$ cat src/rtl/serial_frame_counter.sv
// serial_frame_counter: two-level bit/word counter with latched runtime terminals and boundary strobes
module serial_frame_counter #(
  parameter int BIT_W         = 3,
  parameter int WORD_W        = 4,
  parameter int HOLD_ON_STALL = 0,
  parameter int AUTO_RESTART  = 0
) (
  input  logic              clk,
  input  logic              rst,
  input  logic              start,
  input  logic              abort,
  input  logic              ena,
  input  logic [BIT_W-1:0]  bit_end,
  input  logic [WORD_W-1:0] word_end,
  output logic [BIT_W-1:0]  bit_cnt,
  output logic [WORD_W-1:0] word_cnt,
  output logic              busy,
  output logic              last_bit,
  output logic              last_word,
  output logic              word_tick,
  output logic              frame_done
);
  typedef enum logic {IDLE, RUN} state_t;
  state_t state, state_n;
  logic [BIT_W-1:0] bit_n, bit_end_q, bit_end_n;
  logic [WORD_W-1:0] word_n, word_end_q, word_end_n;
  logic tick_n, done_n, bit_wrap, word_wrap;
  assign bit_wrap = bit_cnt == bit_end_q;
  assign word_wrap = word_cnt == word_end_q;
  assign busy = state == RUN;
  assign last_bit = busy & bit_wrap;
  assign last_word = busy & word_wrap;
  always_ff @(posedge clk or posedge rst) begin
    if (rst) begin
      state <= IDLE;
      bit_cnt <= '0;
      word_cnt <= '0;
      bit_end_q <= '0;
      word_end_q <= '0;
      word_tick <= 1'b0;
      frame_done <= 1'b0;
    end else begin
      state <= state_n;
      bit_cnt <= bit_n;
      word_cnt <= word_n;
      bit_end_q <= bit_end_n;
      word_end_q <= word_end_n;
      word_tick <= tick_n;
      frame_done <= done_n;
    end
  end
  always_comb begin
    state_n = state;
    bit_n = bit_cnt;
    word_n = word_cnt;
    bit_end_n = bit_end_q;
    word_end_n = word_end_q;
    tick_n = 1'b0;
    done_n = 1'b0;
    if (state == IDLE) begin
      bit_n = '0;
      word_n = '0;
      if (start) begin
        state_n = RUN;
        bit_end_n = bit_end;
        word_end_n = word_end;
      end
    end else if (abort) begin
      state_n = IDLE;
      bit_n = '0;
      word_n = '0;
    end else if (ena) begin
      bit_n = bit_wrap ? '0 : bit_cnt + 1'b1;
      tick_n = bit_wrap;
      if (bit_wrap) begin
        word_n = word_wrap ? '0 : word_cnt + 1'b1;
        done_n = word_wrap;
      end
      if (bit_wrap && word_wrap) begin
        if (AUTO_RESTART != 0) begin
          bit_end_n = bit_end;
          word_end_n = word_end;
        end else begin
          state_n = IDLE;
        end
      end
    end else begin
      bit_n = (HOLD_ON_STALL != 0) ? bit_cnt : '0;
    end
  end
endmodule

$ cat config.mk
export PLATFORM = ihp-sg13g2
export DESIGN_NAME = serial_frame_counter
export DESIGN_NICKNAME = d
export VERILOG_FILES = /design/src/rtl/serial_frame_counter.sv
export SDC_FILE = /design/constraint.sdc
export NUM_CORES = 1
export LEC_CHECK = 0
export BUFFER_PORTS_ARGS = -buffer_cell sg13g2_buf_1
export CORE_AREA = 25 25 88 91
export DETAILED_ROUTE_END_ITERATION = 16
export DIE_AREA = 0 0 113 116
export GPL_TIMING_DRIVEN = 0
export PLACE_DENSITY_LB_ADDON = 0.15
export SETUP_SLACK_MARGIN = 0.4
export SLEW_MARGIN = 15
export SYNTH_ARGS = -nofsm -noshare
export SYNTH_HDL_FRONTEND = slang
export SYNTH_SLANG_ARGS = --single-unit
$ cat constraint.sdc
create_clock -name clk -period 0.8 [get_ports clk]
set_input_delay 0.08 -clock clk [delete_from_list [all_inputs] [get_ports clk]]
set_output_delay 0.08 -clock clk [all_outputs]
set_load 0.02 [all_outputs]
$ cat ihp-sg13g2_excerpts/config.mk
# Some lines of ihp-sg13g2/config.mk
# The design's config.mk overrides what is set with ?=.
export DONT_USE_CELLS += \
sg13g2_lgcp_1 \
sg13g2_sighold \
sg13g2_slgcp_1 \
sg13g2_dfrbp_2
export IO_PLACER_V ?= Metal2
export IO_PLACER_H ?= Metal3
export MIN_ROUTING_LAYER    ?= Metal2
export MAX_ROUTING_LAYER    ?= Metal5
$ cat ihp-sg13g2_excerpts/tech.lef
# Some lines of ihp-sg13g2/lef/sg13g2_tech.lef
LAYER Metal1
  TYPE ROUTING ;
  DIRECTION HORIZONTAL ;
  PITCH 0.42 ;
  WIDTH 0.16 ;
END Metal1
LAYER Metal2
  TYPE ROUTING ;
  DIRECTION VERTICAL ;
  PITCH 0.48 ;
  WIDTH 0.20 ;
END Metal2
LAYER Metal3
  TYPE ROUTING ;
  DIRECTION HORIZONTAL ;
  PITCH 0.42 ;
  WIDTH 0.20 ;
END Metal3
LAYER Metal4
  TYPE ROUTING ;
  DIRECTION VERTICAL ;
  PITCH 0.48 ;
  WIDTH 0.20 ;
END Metal4
LAYER Metal5
  TYPE ROUTING ;
  DIRECTION HORIZONTAL ;
  PITCH 0.42 ;
  WIDTH 0.20 ;
END Metal5
# Some lines of ihp-sg13g2/lef/sg13g2_stdcell.lef
SITE CoreSite
  CLASS CORE ;
  SIZE 0.48 BY 3.78 ;
END CoreSite
$ cat ihp-sg13g2_excerpts/setRC.tcl
# Some lines of ihp-sg13g2/setRC.tcl
# kohm/um and pF/um, for estimates until the routed wires are extracted.
set_layer_rc -layer Metal2 -resistance 2.53519E-03 -capacitance 1.69121E-04
set_layer_rc -layer Metal3 -resistance 1.54329E-03 -capacitance 1.82832E-04
set_layer_rc -layer Metal4 -resistance 6.31424E-04 -capacitance 1.66454E-04
set_layer_rc -layer Metal5 -resistance 6.84051E-04 -capacitance 8.57431E-05
set_wire_rc -signal -resistance 2.07259E-03 -capacitance 1.73072E-04
set_wire_rc -clock -resistance 2.48603E-03 -capacitance 1.44812E-04
$ cat ihp-sg13g2_excerpts/cells.lib
/* An excerpt, not the whole library; the values are those that the flow read. Cells: for some kinds
   of gate, the type with the most total area after synthesis of run 1. It also covers part of the
   worst setup path after synthesis of run 1. Delay tables are given for some arcs of that path.
   Other cells, attributes and tables are omitted. */
/* ihp-sg13g2/lib/sg13g2_stdcell_typ_1p20V_25C.lib */
library (sg13g2_stdcell_typ_1p20V_25C) {
  delay_model : table_lookup;
  capacitive_load_unit (1,pf);
  leakage_power_unit : "1pW";
  time_unit : "1ns";
  voltage_unit : "1V";
  input_threshold_pct_fall : 50;
  input_threshold_pct_rise : 50;
  nom_temperature : 25;
  nom_voltage : 1.2;
  output_threshold_pct_fall : 50;
  output_threshold_pct_rise : 50;
  slew_lower_threshold_pct_fall : 20;
  slew_lower_threshold_pct_rise : 20;
  slew_upper_threshold_pct_fall : 80;
  slew_upper_threshold_pct_rise : 80;
  operating_conditions (sg13g2_stdcell_typ_1p20V_25C) {
    process : 1;
    temperature : 25;
    voltage : 1.2;
  }
  lu_table_template (TIMING_DELAY_7x7ds1) {
    variable_1 : input_net_transition;
    variable_2 : total_output_net_capacitance;
  }
  cell (sg13g2_and3_1) {
    area : 12.7008;
    pin (X) {
      direction : "output";
      function : "(A*B*C)";
      timing () {
        related_pin : "B";
        timing_sense : positive_unate;
        timing_type : combinational;
        cell_rise (TIMING_DELAY_7x7ds1) {
          index_1 ("0.0186, 0.0966, 0.174, 0.3294, 0.6408, 1.263, 2.5074");
          index_2 ("0.001, 0.0234, 0.039, 0.0648, 0.108, 0.18, 0.3");
          values ( \
            "0.0991048, 0.174572, 0.218677, 0.290269, 0.409874, 0.608918, 0.940411", \
            "0.129781, 0.205969, 0.250111, 0.321909, 0.441341, 0.640349, 0.971786", \
            "0.152556, 0.230409, 0.27465, 0.346648, 0.466386, 0.665333, 0.997062", \
            "0.186527, 0.267492, 0.311633, 0.383739, 0.503387, 0.701837, 1.03332", \
            "0.234867, 0.322889, 0.367178, 0.438386, 0.558913, 0.758174, 1.09012", \
            "0.300565, 0.402416, 0.448567, 0.520572, 0.640538, 0.838875, 1.17102", \
            "0.391261, 0.51569, 0.567002, 0.641074, 0.761564, 0.960369, 1.2917" \
          );
        }
      }
    }
    pin (A) {
      direction : "input";
      capacitance : 0.00253572;
    }
    pin (B) {
      direction : "input";
      capacitance : 0.00251441;
    }
    pin (C) {
      direction : "input";
      capacitance : 0.00252248;
    }
  }
  cell (sg13g2_buf_8) {
    area : 23.5872;
    pin (X) {
      direction : "output";
      function : "A";
      timing () {
        related_pin : "A";
        timing_sense : positive_unate;
        timing_type : combinational;
        cell_rise (TIMING_DELAY_7x7ds1) {
          index_1 ("0.0186, 0.0966, 0.174, 0.3294, 0.6408, 1.263, 2.5074");
          index_2 ("0.001, 0.1872, 0.312, 0.5184, 0.864, 1.44, 2.4");
          values ( \
            "0.0558704, 0.128711, 0.172578, 0.244419, 0.365035, 0.565099, 0.898737", \
            "0.0936785, 0.167695, 0.211413, 0.283443, 0.403843, 0.604508, 0.938082", \
            "0.118276, 0.194256, 0.23788, 0.309986, 0.430223, 0.630608, 0.964049", \
            "0.153844, 0.234287, 0.277558, 0.348997, 0.468887, 0.668695, 1.00243", \
            "0.202884, 0.292883, 0.335451, 0.406911, 0.526009, 0.725633, 1.05896", \
            "0.269509, 0.377137, 0.419155, 0.489546, 0.608051, 0.806617, 1.13888", \
            "0.359444, 0.487487, 0.536873, 0.606497, 0.725066, 0.923544, 1.25452" \
          );
        }
      }
    }
    pin (A) {
      direction : "input";
      capacitance : 0.00856578;
    }
  }
  cell (sg13g2_dfrbpq_1) {
    area : 48.9888;
    cell_leakage_power : 510.516;
    pin (Q) {
      direction : "output";
      function : "IQ";
    }
    pin (CLK) {
      direction : "input";
      capacitance : 0.00276968;
    }
    pin (D) {
      direction : "input";
      capacitance : 0.00141962;
    }
    pin (RESET_B) {
      direction : "input";
      capacitance : 0.00508666;
    }
    ff (IQ,IQN) {
      clear : "RESET_B'";
      clocked_on : "CLK";
      next_state : "D";
    }
  }
  cell (sg13g2_mux2_1) {
    area : 18.144;
    cell_leakage_power : 246.339;
    pin (X) {
      direction : "output";
      function : "(!S*A0)+(S*A1)";
    }
    pin (A0) {
      direction : "input";
      capacitance : 0.00278055;
    }
    pin (A1) {
      direction : "input";
      capacitance : 0.00288461;
    }
    pin (S) {
      direction : "input";
      capacitance : 0.00505031;
    }
  }
  cell (sg13g2_nand4_1) {
    area : 10.8864;
    cell_leakage_power : 91.5718;
    pin (Y) {
      direction : "output";
      function : "!(A*B*C*D)";
    }
    pin (A) {
      direction : "input";
      capacitance : 0.00287103;
    }
    pin (B) {
      direction : "input";
      capacitance : 0.00301034;
    }
    pin (C) {
      direction : "input";
      capacitance : 0.00302907;
    }
    pin (D) {
      direction : "input";
      capacitance : 0.00299934;
    }
  }
  cell (sg13g2_xnor2_1) {
    area : 14.5152;
    cell_leakage_power : 194.767;
    pin (Y) {
      direction : "output";
      function : "!(A^B)";
    }
    pin (A) {
      direction : "input";
      capacitance : 0.00562179;
    }
    pin (B) {
      direction : "input";
      capacitance : 0.00508831;
    }
  }
}
### Word level (Yosys, flattened, before mapping)

Cells that the tools add are included.

| operators by class | value |
|---|---|
| $add $sub $neg | 2 |
| $mul | 0 |
| div/mod/pow operators | 0 |
| $lt $le $gt $ge | 0 |
| equality and inequality tests | 4 |
| shifts and indexed selects | 0 |
| muxes and demuxes | 21 |
| bitwise operators | 3 |
| reductions and logical operators | 3 |

Operator list:

| cell | number |
|---|---|
| $mux W4 | 5 |
| $mux W1 | 12 |
| $mux W3 | 4 |
| $add A4 B1 Y4 const B | 1 |
| $eq A4 B4 Y1 | 1 |
| $reduce_and A2 Y1 | 2 |
| $add A3 B1 Y3 const B | 1 |
| $eq A3 B3 Y1 | 1 |
| $ne A3 B2 Y1 const B | 1 |
| $ne A3 B3 Y1 const B | 1 |
| $and A1 B1 Y1 | 2 |
| $logic_and A1 B1 Y1 | 1 |
| $not A1 Y1 | 1 |

| storage, ports and cells | value |
|---|---|
| register bits | 17 |
| bits in latches | 0 |
| RAM bits | 0 |
| ROM bits | 0 |
| output and inout bits | 12 |
| memories kept | 0 |

### Longest topological paths before layout

Gate-level depths: netlist of run 1.

| logic depth | value |
|---|---|
| depth in word-level cells | 6 |
| depth in mapped cells | 5 |
| mapped depth without buffers | 4 |

### Worst setup path after synthesis of run 1

OpenSTA, ideal clock, no wires.

| timing | value |
|---|---|
| path kind | flip-flop to flip-flop |
| start | reg bit_cnt[0] |
| end | reg frame_done |
| data arrival time | 0.814 ns |
| setup slack | -0.139 ns |
| cell stages (with the launch flop) | 6 |
| cell sequence | dfrbpq_1 > xnor2_1 > and3_1 > buf_8 > and3_1 > nor2b_1 |

| on the way | value |
|---|---|
| cells in the longest elaborated chain, start to end | 5 |

RTL lines:

| item | line | text |
|---|---|---|
| from (decl) | 15 | `output logic [BIT_W-1:0] bit_cnt,` |
| from (signal assigned) | 44 | `bit_cnt <= bit_n;` |
| $eq A3 B3 Y1 | 28 | `assign bit_wrap = bit_cnt == bit_end_q;` |
| $mux W1 | 75 | `if (bit_wrap) begin` |
| $mux W1 | 72 | `end else if (ena) begin` |
| $mux W1 | 68 | `end else if (abort) begin` |
| $mux W1 | 60 | `if (state == IDLE) begin` |
| named net done_n | 27 | `logic tick_n, done_n, bit_wrap, word_wrap;` |
| to (signal assigned) | 49 | `frame_done <= done_n;` |
| to (decl) | 21 | `output logic frame_done` |

The timed path passes the listed nets, and every way through them passes these cells.
A chain may end at the register's enable or synchronous reset.

### Worst setup path after layout of run 1

| timing | value |
|---|---|
| start | reg word_cnt[1] |
| end | out last_word |

| on the way | value |
|---|---|
| cells in the longest elaborated chain, start to end | 2 |

RTL lines:

| item | line | text |
|---|---|---|
| from (decl) | 16 | `output logic [WORD_W-1:0] word_cnt,` |
| from (signal assigned) | 45 | `word_cnt <= word_n;` |
| $eq A4 B4 Y1 | 29 | `assign word_wrap = word_cnt == word_end_q;` |
| $and A1 B1 Y1 | 32 | `assign last_word = busy & word_wrap;` |
| to (decl) | 19 | `output logic last_word,` |

Every way passes these cells.

### The excerpt's cells in the synthesized netlist of run 1

Instances and area:

| library cell | number | area (µm²) |
|---|---|---|
| dfrbpq_1 | 17 | 832.8 |
| mux2_1 | 7 | 127.0 |
| xnor2_1 | 8 | 116.1 |
| nand4_1 | 6 | 65.3 |
| and3_1 | 2 | 25.4 |
| buf_8 | 1 | 23.6 |
| types not in the excerpt (13) | 35 | 299.3 |
| all cells | 76 | 1489.5 |

### Worst setup path after synthesis of run 1, arc by arc

OpenSTA, ideal clock, no wires.

| start of the path | value |
|---|---|
| path kind | flip-flop to flip-flop |
| launch clock arrival | 0.0000 ns |

Arcs:

| library cell | timing arc | transitions | input slew (ns) | fanout | load (pF) | arc delay (ns) |
|---|---|---|---|---|---|---|
| dfrbpq_1 | CLK -> Q | rise -> rise | 0.0000 | 5 | 0.0367 | 0.2494 |
| xnor2_1 | B -> Y | rise -> rise | 0.1564 | 2 | 0.0057 | 0.1313 |
| and3_1 | B -> X | rise -> rise | 0.0981 | 1 | 0.0087 | 0.1564 |
| buf_8 | A -> X | rise -> rise | 0.0550 | 7 | 0.0199 | 0.0809 |
| and3_1 | C -> X | rise -> rise | 0.0251 | 2 | 0.0037 | 0.1145 |
| nor2b_1 | B_N -> Y | rise -> rise | 0.0358 | 1 | 0.0014 | 0.0817 |

| at the end point | value |
|---|---|
| data arrival time | 0.8142 ns |
| required time | 0.6754 ns |
| setup slack | -0.1388 ns |

==> impl_metrics.tcl, run 1 <==
set metrics [dict create \
    sw_frac_of_total 0.188 \
    violations "setup timing" \
    fin_skew_ns 0.00577 \
    grt_pass1_wl_mm 4.66 \
    fp-row-count 17 \
    drtIter0Drc 46 \
    synthesis.area_um2 1490 \
    root_buffer "buf_2" \
    setup_slack_ns -0.236 \
    switchingPower_mw 0.399 \
    cts_max_path_buffers 2 \
    grt_antenna_before_repair 0 \
    drive_gt1_frac 0.410 \
    tns_ns -1.99 \
    cp_num_buf_inv 3 \
    grt_usage 0.0345 \
    drv_fanout 0 \
    slew_headroom 0.939 \
    yosys_warnings 1 \
    finalHoldViolations 0 \
    tightest_slew_ns 0.152 \
    overflow 0 \
    synth.distinct_cells 19 \
    first_pass_iters 4 \
    ant_nets 0 \
    peakVddDrop_mv 10.8 \
    fillerInstances 206 \
    vias_per_cell 5.35 \
    initial_utilization 0.371 \
    hpwl_mm 2.13 \
    maxSlewViolCount 0 \
    layout-area-overhead-vs-synth_pct 65.5 \
    syn-num-nets 88 \
    maxCapViolCount 0 \
    post-place-cells 102 \
    clkSlewWorstSetupHoldPaths_ns 0.06 \
    cts_sinks 17 \
    cp-start-kind "flop" \
    setup_violations 12 \
    crit_type "reg2out" \
    path_cells "xnor2_1 > nand4_1 > buf_2 > buf_8 > nor2_2 > buf_8" \
    htree_levels 2 \
    grt_pass1_vias 698 \
    cts_hold_buf 0 \
    final_common_cell "buf_1" \
    pin_count 24 \
    worstPathArrival_ns 0.96 \
    die_y_um 116 \
    syn_avg_cell_area_um2 19.6 \
    tap_cells 0 \
    cp-end-kind "primary output" \
    vias 717 \
    status "complete, but fails checks" \
    path_delay_family "buffers and inverters" \
    rsz0062_at_grt "true" \
    critPathMaxFanout 2 \
    dieWidth_um 113 \
    hp-class "in2reg" \
    cpMostUsedCell "buf_8" \
    pwr-share-clk 0.154 \
    p_leak_nw 124 \
    numPortBuffers 23 \
    cts_tree "built" \
    period_minus_slack_ns 1.04 \
    drt-total-wl_mm 3.22 \
    final_cell_mix "buf_1 (21), buf_8 (19), dfrbpq_2 (15)" \
    die-area_um2 13100 \
    post-route-period-util 1.30 \
    combPwrFrac 0.222 \
    post-route-drc-count 0 \
    drt-wirelength-per-cell_um 24.0 \
    nNetsFinal 145 \
    antenna_cells 0 \
    core-area_um2 4010 \
    grt_max_degree 9 \
    cts_buffers 5 \
    ff2ff_setup_slack_ns -0.21 \
    ys_seq_area_frac 0.559 \
    required_ns 0.72 \
    intPower_mw 1.72 \
    syn_inst 76 \
    clock_latency_ns 0.19 \
    final_cells 134 \
    ys_ff_latch 17 \
    slowest_delay_ns 0.22 \
    power_density_nw_per_um2 859 \
    cp_slowest_cell "dfrbpq_2" \
    fmax_mhz 965 \
    pwr-share-seq 0.624 \
    place_congestion 0.500 \
]
[synth_stat cells (all sizes together)]
master	n	area [um^2]
nand3	1	9.07
inv	3	16.3
a22oi	3	32.5
nand4	6	65.3
a21oi	4	36.3
nor2b	4	36.3
dfrbpq	17	833
xor2	1	14.5
and2	3	27.2
xnor2	8	116
nor2	7	50.8
mux2	7	127
o21ai	1	9.07
nand2	3	21.8
buf	3	38.1
and3	2	25.4
nand3b	1	12.7
nand2b	2	18.1
[layer usage]
layer	wire length, um	vias up	share of wire	global-route usage
Metal5	0	-	0	0
Metal4	12	0	0.0037	0
Metal3	1500	10	0.47	0.0554
Metal2	1700	318	0.53	0.0854
Metal1	-	389	-	-
[power by group through the flow]
stage | combinational (mW) | clock, mW | sequential [mW]
6_report | 0.470 | 0.327 | 1.32
5_1_grt | 0.503 | 0.369 | 1.33
4_1_cts | 0.403 | 0.333 | 1.31
3_5_place_dp | 0.261 | 0 | 1.33
3_3_place_gp | 0.253 | 0 | 1.33
2_1_floorplan | 0.192 | 0 | 1.33
[kinds of logic (layout without fill, tap and decap cells)]
logic type | Yosys count | after routing | synth area share
xor gates and xnor gates | 9 | 9 | 0.0877
muxes | 7 | 7 | 0.0853
DFF | 17 | 17 | 0.559
and+or+nand+nor | 29 | 29 | 0.179
AOI/OAI and AO/OA | 8 | 8 | 0.0523
buffers and inverters | 6 | 64 | 0.0365
[through the flow]
step | power, mW | hold slack, ns | setup slack [ns] | utilization | cell area [um^2]
after floorplan | 1.52 | 0.187 | -0.0557 | - | 1510
after detailed placement | 1.59 | 0.270 | -0.203 | 0.424 | 1700
after global routing | 2.20 | 0.0560 | -0.292 | 0.615 | 2470
final | 2.12 | 0.0744 | -0.236 | 0.615 | 2470
after CTS | 2.04 | 0.0670 | -0.248 | 0.559 | 2240
after global placement | 1.58 | 0.268 | -0.160 | 0.418 | 1680
[state kept, by name, indices dropped and copies added (netlist names)]
signal	flops
frame_done	1
word_cnt	4
busy	1
word_end_q	4
bit_cnt	3
bit_end_q	3
word_tick	1
[what timing repair did]
action,CTS,global route
setup endpoints to repair,44,29
pin swaps,5,6
gates resized for setup,49,21
setup buffers,13,11
[worst reg2reg max path: stages, from the launching register on]
cell	delay (ns)
dfrbpq_2	0.22
xnor2_1	0.10
nand4_1	0.11
buf_2	0.12
buf_8	0.08
buf_2	0.10
o21ai_1	0.11
nand2b_1	0.07
[worst paths after layout]
kind | startpoint | to | cells after the start
max in group asynchronous | rst | bit_end_q[2]$_DFFE_PP0P_ | 4
min | bit_end[1] | bit_end_q[1]$_DFFE_PP0P_ | 2
min in group asynchronous | rst | word_end_q[3]$_DFFE_PP0P_ | 2
max | word_cnt[1]$_DFFE_PP0P_ | last_word | 6
min reg2reg | bit_end_q[0]$_DFFE_PP0P_ | bit_end_q[0]$_DFFE_PP0P_ | 1
max reg2reg | word_cnt[1]$_DFFE_PP0P_ | busy$_DFF_PP0_ | 7
[final cells by class]
class | count | area (um^2) | share of cell area
clock buffers | 5 | 45.4 | 0.0184
flip-flops and latches | 17 | 860 | 0.349
plain buffers | 3 | 56.2 | 0.0228
repair buffers | 50 | 860 | 0.349
multi-input cells | 53 | 610 | 0.247
clock inverters | 3 | 16.3 | 0.00662
inverters | 3 | 18.1 | 0.00736
No activity file was read; power rests on OpenSTA's default activity.
==> run 2, diff against run 1 <==
ABC_AREA = 1   (was default)
BUFFER_PORTS_ARGS = -buffer_cell sg13g2_buf_4   (was -buffer_cell sg13g2_buf_1)
CTS_BUF_LIST = sg13g2_buf_8 sg13g2_buf_16   (was default)
==> impl_metrics.tcl, run 2 <==
set metrics [dict create \
    final_cell_mix "buf_8 (20), buf_4 (13), dfrbpq_2 (12), buf_1 (12), nand2_1 (9)" \
    clock_latency_ns 0.14 \
    sw_frac_of_total 0.230 \
    ant_nets 0 \
    first_pass_iters 4 \
    r2r-end "word_cnt[3]$_DFFE_PP0P_" \
    layout-area-overhead-vs-synth_pct 67.5 \
    path_cells "buf_2 > nand3_1 > xnor2_1 > nor3_1 > nand2_1 > nand2_1" \
    initial_utilization 0.368 \
    synth.distinct_cells 16 \
    violations "setup timing" \
    placed_cell_area_um2 1870 \
    switchingPower_mw 0.756 \
    hold_start "ena" \
    fin_area_um2 2470 \
    status "complete, but fails checks" \
    power_density_nw_per_um2 1330 \
    vias 668 \
    worstReg2RegStart "word_cnt[1]$_DFFE_PP0P_" \
    critPathMaxFanout 2 \
    ys_top_cells_by_count "dfrbpq_1 (17), nand2_1 (12), nand3_1 (8), nor2_1 (8)" \
    fmax_mhz 1120 \
    ys_seq_area_frac 0.565 \
    htree_levels 2 \
    setup_slack_ns -0.0960 \
    antenna_cells 0 \
    syn_avg_cell_area_um2 18.4 \
    drtIter0Drc 38 \
    synthesis.area_um2 1480 \
    holdPathStages 3 \
    grt_pass1_vias 689 \
    die_y_um 116 \
    cts_tree "built" \
    pin_count 24 \
    cp-end-kind "flop" \
    p_leak_nw 122 \
    clkSlewWorstSetupHoldPaths_ns 0.03 \
    syn_inst 80 \
    root_buffer "buf_8" \
    fp-row-count 17 \
    drv_fanout 0 \
    numPortBuffers 23 \
    crit_path_start "word_cnt[1]$_DFFE_PP0P_" \
    cpMostUsedCell "nand2_1" \
    overflow 0 \
    slew_headroom 0.949 \
    rr_worst_depth 6 \
    cp_slowest_cell "dfrbpq_2" \
    yosysTopAreaCell "dfrbpq_1" \
    drive_gt1_frac 0.533 \
    pwr-share-seq 0.484 \
    tightest_slew_ns 0.127 \
    finalHoldViolations 0 \
    core-area_um2 4010 \
    crit_type "reg2reg" \
    yosysMostFrequentCell "dfrbpq_1" \
    nNetsFinal 148 \
    post-route-period-util 1.12 \
    synth_top_area_frac 0.565 \
    die-area_um2 13100 \
    hpwl_mm 2.16 \
    place_congestion 0.517 \
    fin_skew_ns 0.00249 \
    cts_sinks 17 \
    grt_max_degree 9 \
    post-route-drc-count 0 \
    ys.flop_type "dfrbpq_1" \
    final_common_cell "buf_8" \
    cts_max_path_buffers 2 \
    grt_usage 0.0357 \
    required_ns 0.82 \
    vias_per_cell 4.88 \
    slowest_delay_ns 0.19 \
    pwr-share-clk 0.218 \
    combPwrFrac 0.298 \
    fin_util 0.616 \
    power_mw 3.29 \
    drt-total-wl_mm 3.18 \
    peakVddDrop_mv 4.23 \
    grt_antenna_before_repair 0 \
    grt_pass1_wl_mm 4.80 \
    cts_hold_buf 0 \
    syn-num-nets 92 \
    top_regs "word_cnt x4, word_end_q x4" \
    hp-class "in2reg" \
    maxSlewViolCount 0 \
    cp-start-kind "flop" \
    maxCapViolCount 0 \
    cts_buffers 5 \
    drt-wirelength-per-cell_um 23.2 \
    tap_cells 0 \
    period_minus_slack_ns 0.896 \
    synth.area.top_cells "dfrbpq_1 (56%), mux2_1 (7.4%), nand2_1 (5.9%)" \
    dieWidth_um 113 \
    ys_ff_latch 17 \
    rsz0062_at_grt "true" \
    ff2ff_setup_slack_ns -0.1 \
    hold_end "frame_done$_DFF_PP0_" \
    intPower_mw 2.53 \
    yosys_warnings 1 \
    worstPathArrival_ns 0.92 \
    setup_violations 8 \
]
[run 2: cell count changes in the layout (fill, tap and decap cells not counted), moves of 4 or more]
cell,previous run,this run
buf_4,3,13
buf_1,21,12
nand3_1,1,8
nor2_2,1,8
nand2_1,3,9
nand4_1,6,0
nand2_2,0,4
[run 2: kinds of logic after synthesis]
kind of cell	Yosys count	share of synthesized area
AND/OR/NAND/NOR	38	0.216
AO/OA/AOI/OAI	1	0.00615
buffers and inverters	7	0.0271
flip-flops	17	0.565
multiplexers	7	0.0873
XOR/XNOR	10	0.0984
[run 2: worst max path at each step]
stage / to / slack, ns
after detailed placement: word_cnt[2]$_DFFE_PP0P_ / -0.12
final: word_cnt[3]$_DFFE_PP0P_ / -0.1
after CTS: last_word / -0.09
after global placement: word_cnt[2]$_DFFE_PP0P_ / -0.12
after floorplan: word_cnt[2]$_DFFE_PP0P_ / -0.03
after global routing: last_word / -0.14
[run 2: worst max-delay path: cells and delay by family (launching register included)]
| family | cells | cell delay [ns] |
|---|---|---|
| xor gates and xnor gates | 1 | 0.13 |
| and+or+nand+nor | 4 | 0.36 |
| DFF | 1 | 0.19 |
| buffers and inverters | 1 | 0.10 |
[run 2: power groups by stage]
stage / registers, mW / clock network [mW] / logic, mW
final: 1.59 / 0.717 / 0.980
after global routing: 1.61 / 0.782 / 1.06
after CTS: 1.58 / 0.721 / 0.903
after detailed placement: 1.59 / 0 / 0.673
after global placement: 1.59 / 0 / 0.661
after floorplan: 1.59 / 0 / 0.453
[run 2: area by class of cell]
| type | count | area [um^2] |
|---|---|---|
| clock buffers | 5 | 118 |
| clock inverters | 3 | 16.3 |
| fillers | 206 | 1540 |
| inverters | 7 | 47.2 |
| multi-input cells | 56 | 651 |
| flip-flops and latches | 17 | 855 |
| repair buffers | 49 | 784 |
[run 2: repair_timing]
| action | CTS | global route |
|---|---|---|
| setup endpoints to repair | 45 | 29 |
| gates resized for setup | 26 | 14 |
| pin swaps | 8 | 11 |
| setup buffers | 16 | 8 |
[run 2: stage by stage]
| stage | instances | setup WS (ns) | setup TNS, ns | hold slack, ns |
|---|---|---|---|---|
| after detailed placement | 105 | -0.122 | -0.527 | 0.263 |
| after global routing | 137 | -0.136 | -1.03 | 0.116 |
| final | 137 | -0.0960 | -0.467 | 0.119 |
| after global placement | 103 | -0.121 | -0.490 | 0.258 |
| after CTS | 129 | -0.0884 | -0.485 | 0.114 |
| after floorplan | 80 | -0.0254 | -0.0692 | 0.182 |
[run 2: layer usage]
| metal | wire [um] | vias to the layer above | global-route usage |
|---|---|---|---|
| Metal1 | - | 384 | - |
| Metal2 | 1740 | 282 | 0.0837 |
| Metal3 | 1440 | 2 | 0.0610 |
| Metal4 | 2 | 0 | 0 |
| Metal5 | 0 | - | 0 |
==> run 3, diff against run 2 <==
RECOVER_POWER = 25   (was default)
==> impl_metrics.tcl, run 3 (same netlist as run 2, synthesis figures left out) <==
set metrics [dict create \
    status "complete, but fails checks" \
    violations "setup timing" \
    required_ns 0.82 \
    post-route-drc-count 0 \
    cts_max_path_buffers 2 \
    cp-end-kind "flop" \
    cp_num_cells 6 \
    fmax_mhz 1120 \
    peakVddDrop_mv 4.23 \
    cp_num_buf_inv 1 \
    clkSlewWorstSetupHoldPaths_ns 0.03 \
    vias 668 \
    vias_per_cell 4.88 \
    cts_hold_buf 0 \
    setup_slack_ns -0.0960 \
    switchingPower_mw 0.757 \
    intPower_mw 2.53 \
    pwr-share-clk 0.218 \
    grt_antenna_before_repair 0 \
    worstReg2RegStart "word_cnt[1]$_DFFE_PP0P_" \
    maxCapViolCount 0 \
    die_y_um 116 \
    metal2Wirelength_mm 1.73 \
    cp-start-kind "flop" \
    slowest_delay_ns 0.19 \
    drt-wirelength-per-cell_um 23.2 \
    post-route-period-util 1.12 \
    crit_path_start "word_cnt[1]$_DFFE_PP0P_" \
    htree_levels 2 \
    cts_sinks 17 \
    clock_latency_ns 0.14 \
    grt_max_degree 9 \
    power_density_nw_per_um2 1330 \
    drtIter0Drc 37 \
    combPwrFrac 0.298 \
    numPortBuffers 23 \
    r2r-end "word_cnt[3]$_DFFE_PP0P_" \
    critPathMaxFanout 2 \
    drv_fanout 0 \
    metal4_length_um 2 \
    timing.hold.ws_ns 0.119 \
    grt_pass1_wl_mm 4.80 \
    ff2ff_setup_slack_ns -0.1 \
    placed_cell_area_um2 1870 \
    layout-area-overhead-vs-synth_pct 67.3 \
    crit_type "reg2reg" \
    path_delay_family "simple AND/OR/NAND/NOR gates" \
    ant_nets 0 \
    core-area_um2 4010 \
    fin_skew_ns 0.00249 \
    grt_usage 0.0357 \
    fp-row-count 17 \
    fin_area_um2 2470 \
    path_cells "buf_2 > nand3_1 > xnor2_1 > nor3_1 > nand2_1 > nand2_1" \
    cts_buffers 5 \
    hpwl_mm 2.16 \
    cpMostUsedCell "nand2_1" \
    tightest_slew_ns 0.231 \
    antenna_cells 0 \
    fillerInstances 206 \
    overflow 0 \
    dieWidth_um 113 \
    cts_tree "built" \
    tap_cells 0 \
    top_regs "word_cnt x4, word_end_q x4" \
    finalHoldViolations 0 \
    worstPathArrival_ns 0.92 \
    period_minus_slack_ns 0.896 \
    final_common_cell "buf_8" \
    pwr-share-seq 0.484 \
    drt-total-wl_mm 3.17 \
    drive_gt1_frac 0.511 \
    die-area_um2 13100 \
    rr_worst_depth 6 \
    cp_slowest_cell "dfrbpq_2" \
    place_congestion 0.517 \
    metal3_length_mm 1.44 \
    hold_end "frame_done$_DFF_PP0_" \
    final_cell_mix "buf_8 (20), buf_1 (13), dfrbpq_2 (12), buf_4 (12), nand2_1 (9)" \
    grt_pass1_vias 689 \
    hp-class "in2reg" \
    initial_utilization 0.368 \
    dr.max_layer_used "Metal4" \
    hold_start "ena" \
    pin_count 24 \
    maxSlewViolCount 0 \
    first_pass_iters 4 \
    p_leak_nw 122 \
    rsz0062_at_grt "true" \
    nNetsFinal 148 \
    holdPathStages 3 \
    slew_headroom 0.908 \
    root_buffer "buf_8" \
    setup_violations 8 \
    sw_frac_of_total 0.230 \
]
==> run 3: cell count changes in the layout (fill, tap and decap cells not counted) <==
cell | previous run | this run
dlygate4sd2_1 | 0 | 1
inv_1 | 7 | 8
buf_4 | 13 | 12
buf_2 | 7 | 6
buf_1 | 12 | 13
inv_2 | 2 | 1
==> run 3: repair_timing <==
action,CTS,global route
endpoints found under the hold margin,0,0
endpoints found under the setup margin,45,29
pin swaps,8,11
setup buffers,16,8
gates resized for setup,26,14
==> run 3: worst max-delay path by stage <==
stage,end
finish,word_cnt[3]$_DFFE_PP0P_
global route,last_word
CTS,last_word
detailed placement,word_cnt[2]$_DFFE_PP0P_
global placement,word_cnt[2]$_DFFE_PP0P_
floorplan,word_cnt[2]$_DFFE_PP0P_
==> run 3: routing by layer <==
layer	vias up	track usage
Metal2	282	0.0837
Metal1	384	-
Metal5	-	0
Metal4	0	0
Metal3	2	0.0610
==> run 3: through the flow <==
step | TNS [ns] | setup slack (ns) | power [mW] | cells | utilization
global route | -1.03 | -0.136 | 3.45 | 137 | 0.615
global placement | -0.490 | -0.121 | 2.25 | 103 | 0.462
finish | -0.467 | -0.0960 | 3.29 | 137 | 0.615
detailed placement | -0.527 | -0.122 | 2.26 | 105 | 0.466
CTS | -0.485 | -0.0884 | 3.21 | 129 | 0.583
floorplan | -0.0692 | -0.0254 | 2.04 | 80 | -
==> run 3: layout make-up <==
type	count	area, um^2	share of cell area
repair buffers	49	782	0.317
clock inverters	3	16.3	0.00662
inverters	7	45.4	0.0184
clock buffers	5	118	0.0478
multi-input cells	56	651	0.264
flip-flops and latches	17	855	0.346
==> run 3: tightest hold or removal path, cell delays in order <==
cell	delay, ns
buf_4	0.06
nand2_2	0.04
nor3_2	0.04
==> run 3: power groups by stage <==
stage | logic [mW] | registers [mW] | clock network (mW)
2_1_floorplan | 0.453 | 1.59 | 0
3_3_place_gp | 0.661 | 1.59 | 0
3_5_place_dp | 0.673 | 1.59 | 0
4_1_cts | 0.903 | 1.58 | 0.721
5_1_grt | 1.06 | 1.61 | 0.782
6_report | 0.979 | 1.59 | 0.717
